==> src/rtl/control_pipeline.sv <==
// Control pipeline: carries decoded control bits through EX/MEM/WB, resolves hazards,
// taken branches and data-memory handshakes. Optional operand forwarding: CONTROL_PIPELINE_FORWARDING_EN.
module control_pipeline #(
  parameter int MEM_WAIT_MAX = 15
) (
  input  logic       clock,
  input  logic       resetN,
  input  logic       idValid,
  input  logic [8:0] idCtrl,
  input  logic [4:0] idRs,
  input  logic [4:0] idRt,
  input  logic [4:0] idRd,
  input  logic       aluZero,
  input  logic       memReady,
  output logic       stallOut,
  output logic       flushOut,
  output logic       pcSrc,
  output logic [1:0] exAluOp,
  output logic       exAluSrc,
  output logic       memReq,
  output logic       memWe,
  output logic       memError,
  output logic       wbRegWrite,
  output logic       wbMemToReg,
  output logic [4:0] wbDest,
  output logic [1:0] forwardA,
  output logic [1:0] forwardB
);

  localparam int CNT_W = $clog2(MEM_WAIT_MAX + 1);

  typedef struct packed {
    logic       reg_dest;
    logic       branch;
    logic       mem_read;
    logic       mem_to_reg;
    logic [1:0] alu_op;
    logic       mem_write;
    logic       alu_src;
    logic       reg_write;
  } id_ctrl_t;

  typedef struct packed {
    logic       valid;
    logic       branch;
    logic       mem_read;
    logic       mem_to_reg;
    logic [1:0] alu_op;
    logic       mem_write;
    logic       alu_src;
    logic       reg_write;
    logic [4:0] dest;
  } ex_stage_t;

  typedef struct packed {
    logic       valid;
    logic       mem_read;
    logic       mem_write;
    logic       mem_to_reg;
    logic       reg_write;
    logic [4:0] dest;
  } mem_stage_t;

  typedef struct packed {
    logic       valid;
    logic       mem_to_reg;
    logic       reg_write;
    logic [4:0] dest;
  } wb_stage_t;

  id_ctrl_t   id_ctrl;
  ex_stage_t  ex_q, ex_d;
  mem_stage_t mem_q, mem_d;
  wb_stage_t  wb_q, wb_d;
  logic [CNT_W-1:0] wait_cnt_q, wait_cnt_d;

  logic mem_req, timeout, mem_stall;
  logic load_use, hazard, hazard_stall, branch_taken;

  assign id_ctrl = id_ctrl_t'(idCtrl);

  function automatic logic dest_hit(input logic [4:0] dest, input logic [4:0] rs,
                                    input logic [4:0] rt);
    return (dest != 5'd0) && ((dest == rs) || (dest == rt));
  endfunction

  // Data-memory handshake: the final waiting cycle aborts instead of stalling.
  assign mem_req   = mem_q.valid & (mem_q.mem_read | mem_q.mem_write);
  assign timeout   = mem_req & ~memReady & (wait_cnt_q == CNT_W'(MEM_WAIT_MAX - 1));
  assign mem_stall = mem_req & ~memReady & ~timeout;

  assign load_use = idValid & ex_q.valid & ex_q.mem_read & ex_q.reg_write
                  & dest_hit(ex_q.dest, idRs, idRt);

`ifdef CONTROL_PIPELINE_FORWARDING_EN
  logic [4:0] ex_rs_q, ex_rs_d, ex_rt_q, ex_rt_d;

  assign hazard = load_use;

  function automatic logic [1:0] fwd_sel(input logic [4:0] src, input mem_stage_t m,
                                         input wb_stage_t w);
    if (m.valid && m.reg_write && m.dest != 5'd0 && m.dest == src) return 2'b10;
    if (w.valid && w.reg_write && w.dest != 5'd0 && w.dest == src) return 2'b01;
    return 2'b00;
  endfunction

  assign forwardA = ex_q.valid ? fwd_sel(ex_rs_q, mem_q, wb_q) : 2'b00;
  assign forwardB = ex_q.valid ? fwd_sel(ex_rt_q, mem_q, wb_q) : 2'b00;
`else
  // Without forwarding any pending EX/MEM writer of a source blocks issue until it reaches WB.
  assign hazard = load_use
                | (idValid & ex_q.valid  & ex_q.reg_write  & dest_hit(ex_q.dest,  idRs, idRt))
                | (idValid & mem_q.valid & mem_q.reg_write & dest_hit(mem_q.dest, idRs, idRt));
  assign forwardA = 2'b00;
  assign forwardB = 2'b00;
`endif

  assign branch_taken = ex_q.valid & ex_q.branch & aluZero & ~mem_stall;
  assign hazard_stall = hazard & ~branch_taken;

  // NOTE: every variable assigned here gets a default first, so no path infers a latch.
  always_comb begin : stage_next
    ex_d       = ex_q;
    mem_d      = mem_q;
    wb_d       = wb_q;
    wait_cnt_d = '0;
`ifdef CONTROL_PIPELINE_FORWARDING_EN
    ex_rs_d    = ex_rs_q;
    ex_rt_d    = ex_rt_q;
`endif
    if (mem_stall) begin
      wb_d       = '0;
      wait_cnt_d = wait_cnt_q + CNT_W'(1);
    end else begin
      wb_d.valid      = mem_q.valid;
      wb_d.mem_to_reg = mem_q.mem_to_reg;
      wb_d.reg_write  = mem_q.reg_write & ~timeout;
      wb_d.dest       = mem_q.dest;

      mem_d.valid      = ex_q.valid;
      mem_d.mem_read   = ex_q.mem_read;
      mem_d.mem_write  = ex_q.mem_write;
      mem_d.mem_to_reg = ex_q.mem_to_reg;
      mem_d.reg_write  = ex_q.reg_write;
      mem_d.dest       = ex_q.dest;

      ex_d = '0;
`ifdef CONTROL_PIPELINE_FORWARDING_EN
      ex_rs_d = '0;
      ex_rt_d = '0;
`endif
      if (idValid && !hazard_stall && !branch_taken) begin
        ex_d.valid      = 1'b1;
        ex_d.branch     = id_ctrl.branch;
        ex_d.mem_read   = id_ctrl.mem_read;
        ex_d.mem_to_reg = id_ctrl.mem_to_reg;
        ex_d.alu_op     = id_ctrl.alu_op;
        ex_d.mem_write  = id_ctrl.mem_write;
        ex_d.alu_src    = id_ctrl.alu_src;
        ex_d.reg_write  = id_ctrl.reg_write;
        ex_d.dest       = id_ctrl.reg_dest ? idRd : idRt;
`ifdef CONTROL_PIPELINE_FORWARDING_EN
        ex_rs_d = idRs;
        ex_rt_d = idRt;
`endif
      end
    end
  end

  // NOTE: state registers use non-blocking assignments so all stages update from pre-edge values.
  always_ff @(posedge clock or negedge resetN) begin
    if (!resetN) begin
      ex_q       <= '0;
      mem_q      <= '0;
      wb_q       <= '0;
      wait_cnt_q <= '0;
`ifdef CONTROL_PIPELINE_FORWARDING_EN
      ex_rs_q    <= '0;
      ex_rt_q    <= '0;
`endif
    end else begin
      ex_q       <= ex_d;
      mem_q      <= mem_d;
      wb_q       <= wb_d;
      wait_cnt_q <= wait_cnt_d;
`ifdef CONTROL_PIPELINE_FORWARDING_EN
      ex_rs_q    <= ex_rs_d;
      ex_rt_q    <= ex_rt_d;
`endif
    end
  end

  assign stallOut   = mem_stall | hazard_stall;
  assign flushOut   = branch_taken;
  assign pcSrc      = branch_taken;
  assign exAluOp    = ex_q.valid ? ex_q.alu_op : 2'b00;
  assign exAluSrc   = ex_q.valid & ex_q.alu_src;
  assign memReq     = mem_req;
  assign memWe      = mem_req & mem_q.mem_write;
  assign memError   = timeout;
  assign wbRegWrite = wb_q.valid & wb_q.reg_write & (wb_q.dest != 5'd0);
  assign wbMemToReg = wb_q.valid & wb_q.mem_to_reg;
  assign wbDest     = wb_q.valid ? wb_q.dest : 5'd0;

endmodule

==> config.mk <==
export PLATFORM = asap7
export DESIGN_NAME = control_pipeline
export DESIGN_NICKNAME = d
export VERILOG_FILES = /design/src/rtl/control_pipeline.sv
export SDC_FILE = /design/constraint.sdc
export NUM_CORES = 1
export LEC_CHECK = 0
export ABC_AREA = 1
export BUFFER_PORTS_ARGS = -buffer_cell BUFx4_ASAP7_75t_R
export CAP_MARGIN = 20
export CORE_MARGIN = 0.5
export CORE_UTILIZATION = 49
export CORNER = TC
export CTS_BUF_LIST = BUFx16f_ASAP7_75t_R
export DETAILED_ROUTE_END_ITERATION = 12
export PLACE_DENSITY = 0.84
export SYNTH_ARGS = -nofsm -noshare
export SYNTH_HDL_FRONTEND = slang
export SYNTH_SLANG_ARGS = --single-unit
export TNS_END_PERCENT = 1
==> constraint.sdc <==
# times in ps, capacitances in fF
create_clock -name clock -period 263 [get_ports clock]
set_input_delay 52.6 -clock clock [delete_from_list [all_inputs] [get_ports clock]]
set_output_delay 52.6 -clock clock [all_outputs]
set_load 5 [all_outputs]
== Word-level counts from Yosys, hierarchy flattened ==
Cells that the tools add are included.

* Add/subtract/negate cells: 1
* Multiplexer cells: 6
* Bitwise logic cells: 31
* Reductions and logical operators: 11
* Equal/unequal tests: 5

{| class="wikitable"
|+ Operators by type and width
! cell !! count
|-
| 1-bit bitwise AND || 23
|-
| 5-bit == test || 4
|-
| 5-bit nonzero test || 3
|-
| 14-bit 2-to-1 mux || 1
|-
| 5-bit 2-to-1 mux || 2
|-
| 8-bit 2-to-1 mux || 1
|-
| 4-bit by 1-bit adder with 4-bit output, second input constant || 1
|-
| 4-bit == test, second input constant || 1
|-
| 1-bit logical AND || 4
|-
| 4-bit 2-to-1 mux || 1
|-
| 1-bit inverter || 4
|-
| 1-bit bitwise OR || 4
|-
| 1-bit logical NOT || 2
|-
| 1-bit logical OR || 2
|-
| 2-bit 2-to-1 mux || 1
|}

* Register bits: 36
* Output and inout bits: 20
* Logic and storage cells: 74
* Input port bits: 29

== Logic depth before layout (Yosys ltp) ==
* Depth after elaboration: 14
* Gate-level depth with buffers: 9
* Gate-level depth less buffers: 8

== Least setup slack after synthesis ==
Ideal clock, no wire load.

* Kind: register to output
* From: register mem_q[9] (netlist bit)
* To: output pcSrc
* Required time: 210.4 ps
* Path slack: -56.4 ps
* Arrival time: 266.8 ps
* Buffers on the path: 2
* Stages on the path, launching flop included: 8
* Path through: DFFASRHQNx1 > NOR2x2 > AO21x2 > AND2x4 > NAND2x2 > BUFx6f > AND2x2 > BUFx2

* Longest elaborated chain between the ends: 7

{| class="wikitable"
|+ Ends and longest elaborated chain
! what !! line !! text
|-
| start: declaration || 73 || <nowiki>mem_stage_t mem_q, mem_d;</nowiki>
|-
| start signal: assignment || 183 || <nowiki>mem_q <= mem_d;</nowiki>
|-
| 1-bit bitwise AND * || 88 || <nowiki>assign mem_req = mem_q.valid & (mem_q.mem_read | mem_q.mem_write);</nowiki>
|-
| named net memReq || 20 || <nowiki>output logic memReq,</nowiki>
|-
| 1-bit bitwise AND * || 89, 90 ||
|-
| 1-bit bitwise AND || 89 || <nowiki>assign timeout = mem_req & ~memReady & (wait_cnt_q == CNT_W'(MEM_WAIT_MAX - 1));</nowiki>
|-
| 1-bit inverter || 90 || <nowiki>assign mem_stall = mem_req & ~memReady & ~timeout;</nowiki>
|-
| 1-bit bitwise AND * || 90 ||
|-
| 1-bit inverter * || 118 || <nowiki>assign branch_taken = ex_q.valid & ex_q.branch & aluZero & ~mem_stall;</nowiki>
|-
| 1-bit bitwise AND * || 118 ||
|-
| end: declaration || 17 || <nowiki>output logic pcSrc,</nowiki>
|}

The timed path passes the listed nets; every way through them passes the cells marked *.

== Worst setup path in the final report ==
* From: register mem_q[9] (netlist bit)
* To: output memError

* Longest elaborated chain between the ends: 3

{| class="wikitable"
|+ Ends and longest elaborated chain
! what !! line !! text
|-
| 1-bit bitwise AND || 88 ||
|-
| 1-bit bitwise AND (2 in a row) || 89 ||
|-
| end: declaration || 22 || <nowiki>output logic memError,</nowiki>
|}

No other way between the ends.

==> flow_metrics.py <==
metrics = {
    "run_status": {
        "status": "finished with violations",
        "violations": "negative setup slack",
    },
    "floorplanning": {
        "die_w_um": 8.97,
        "start_util_pct": 50.4,
        "die_area_um2": 80.4,
        "die_h_um": 8.97,
        "coreArea_um2": 61.7,
        "row_count": 29,
        "ioPinCount": 49,
    },
    "place": {
        "place.gp.congestion": 0.555,
        "placed_cell_area_um2": 40.2,
        "io_buffers": 44,
        "dpl.cell_count": 373,
        "hpwlAfterDp_um": 402,
    },
    "setup_path": {
        "timing.rr.start": "mem_q[9]",
        "critical_path_arrival_ps": 258,
        "r2r_slack_ps": -28,
        "critPathKind": "flop to primary output",
        "r2r_cells": 9,
        "worst-endpoint-required_ps": 210,
        "cp-end-kind": "primary output",
        "worstPathMaxFanout": 3,
        "start_kind": "flop",
        "regToRegEndpoint": "ex_q[6]",
    },
    "synth": {
        "synthTopCellsByArea": "DFFASRHQNx1 44%, NOR2x1 11%, XNOR2x2 8.2%",
        "synthArstFlopShare_pct": 100,
        "ys.warnings.count": 1,
        "ys_seq_area_share_pct": 43.9,
        "ys_ff_latch": 36,
        "ys_types": 28,
        "netlist_top_cells_count": "40 x NOR2x1, 36 x DFFASRHQNx1, 32 x INVx1",
        "yosysMostFrequentCell": "NOR2x1",
        "synth_top_area_cell": "DFFASRHQNx1",
        "syn-cell-area_um2": 31.1,
        "synth-main-ff-cell": "DFFASRHQNx1",
        "syn_inst": 221,
        "synth_top_area_share_pct": 43.9,
        "avgSynthCellArea_um2": 0.141,
    },
    "routing": {
        "wl_per_cell_um": 1.37,
        "drt_iter0_drc": 42,
        "finalWirelength_um": 524,
        "drc": 0,
        "first_pass_iters": 2,
        "num_vias": 2072,
        "ant_nets": 0,
        "via_per_inst": 5.41,
    },
    "final_layout": {
        "layout.area.seq_um2": 13.6,
        "layout-drive-gt1-share_pct": 34.8,
        "diodes": 0,
        "fillers": 301,
        "multi_input_area_um2": 15.1,
        "layout.nets": 353,
        "fin_area_um2": 42.7,
        "finalNonFillerCells": 383,
        "final_util_pct": 69.2,
        "area_delta_synth_final_pct": 37.3,
    },
    "power_and_ir_drop": {
        "p_total_uw": 594,
        "power_density_nw_per_um2": 13900,
        "seq_power_share_pct": 30.8,
        "switching_share_pct": 33.2,
        "p_leak_uw": 0.0332,
        "power_frac_comb_pct": 35.2,
        "intPower_uw": 397,
        "peakVddDrop_mv": 4.17,
        "p_clk_share_pct": 34.0,
        "switching_power_uw": 197,
    },
    "job": {
        "maxCapViolations": 0,
    },
    "global_routing": {
        "grt_usage_pct": 9.07,
        "first_global_vias": 2085,
        "grt_first_pass_wirelength_um": 894,
        "grt_max_degree": 37,
        "gr-total-overflow": 0,
    },
    "timing": {
        "tns_ps": -577,
        "worst_slew_margin_rel_pct": 72.5,
        "maxSlewViolCount": 0,
        "max_freq_mhz": 3220,
        "finalCriticalPeriod_ps": 311,
        "worst_pin_slew_ps": 87.9,
        "finalHoldViolations": 0,
        "setup_viol": 27,
        "period_share_pct": 118,
        "layout_setup_ws_ps": -47.6,
        "rsz0062_at_grt": "true",
        "clock_skew_ps": 1.93,
    },
    "clock_network": {
        "cts_root_buf": "BUFx16f",
        "cts.sinks": 36,
        "cts_buffers": 5,
        "clk_pin_slew_worst_paths_ps": 10,
        "htree_levels": 2,
        "clk_latency_ps": 40,
        "clock_path_buffers": 2,
        "cts_tree": "done",
    },
    "worst_hold_path": {
        "min_path_type": "primary input to asynchronous set/reset pin",
    },
}
-- logic make-up (layout without fill, tap and decap cells) --
group	Yosys count	in the layout	synth area share [%]
AOI/OAI and AO/OA	36	36	12.0
xor gates and xnor gates	21	21	10.8
buffers and inverters	46	112	8.29
DFF	36	36	43.9
other	2	40	0.281
and+or+nand+nor	80	80	24.7
-- area by class of cell --
cell class	count	area share (%)
Multi-Input combinational cell	137	35.3
Sequential cell	36	31.9
Timing Repair Buffer	71	17.0
Tie cell	40	4.10
Tap cell	58	3.96
Clock buffer	5	3.75
Inverter	33	3.48
Clock inverter	3	0.410
-- power by group through the flow --
stage                     Sequential [uW]  Combinational, uW  Clock, uW
final                                 183                209        202
after global routing                  185                218        207
after CTS                             183                209        202
after detailed placement              185                202          0
after global placement                184                200          0
after floorplan                       182                146          0
-- how the worst max path moves through the flow --
stage,depth (start not counted),to,startpoint
after floorplan,7,pcSrc,mem_q[9]
after global placement,9,ex_q[1],mem_q[9]
after detailed placement,9,ex_q[2],mem_q[9]
after CTS,8,stallOut,mem_q[9]
after global routing,8,stallOut,mem_q[9]
final,6,memError,mem_q[9]
-- per-stage QoR --
stage / setup WS (ps) / hold WS [ps]
6_report: -47.6 / 29.4
3_3_place_gp: -13.6 / 64.3
4_1_cts: -47.9 / 31.3
2_1_floorplan: -39.3 / 31.4
3_5_place_dp: -17.6 / 65.3
5_1_grt: -56.5 / 31.7
-- sequential cells by signal, indices dropped and copies added (netlist names) --
name and flops:
ex_q 14, mem_q 10, wait_cnt_q 4, wb_q 8
-- placed cells by master, fill, tap and decap left out, drive strengths merged, types with 4 or more instances in the layout --
cell type	synthesis	routed
NAND2	15	15
TIEHI	1	36
OAI21	15	15
NOR2	41	41
AND3	6	6
XNOR2	16	16
DFFASRHQN	36	36
AO21	16	16
TIELO	1	4
INV	33	36
AOI21	5	5
BUF	13	76
AND2	4	4
XOR2	5	5
-- worst max-delay path, stage by stage (launching register included) --
cell         delay [ps]
DFFASRHQNx1          71
INVx1                21
AO21x2               27
AND2x4               21
BUFx3                19
AND5x2               37
BUFx6f               21
-- per-layer routing --
metal  routed length (um)  up-vias  global-route usage (%)
M7                      0        -                       0
M6                      0        0                       0
M5                     21        0                    2.80
M4                     42       34                    2.57
M3                    278      112                    20.2
M2                    181     1088                    18.4
M1                      -      838                       -
-- what timing repair did --
item	CTS	global route
endpoints found under the setup margin	18	30
resized for setup	9	1
setup buffers	2	0
cloned	0	0
pin swaps	3	1
hold buffers	0	0
(Power assumes the default switching activity.)
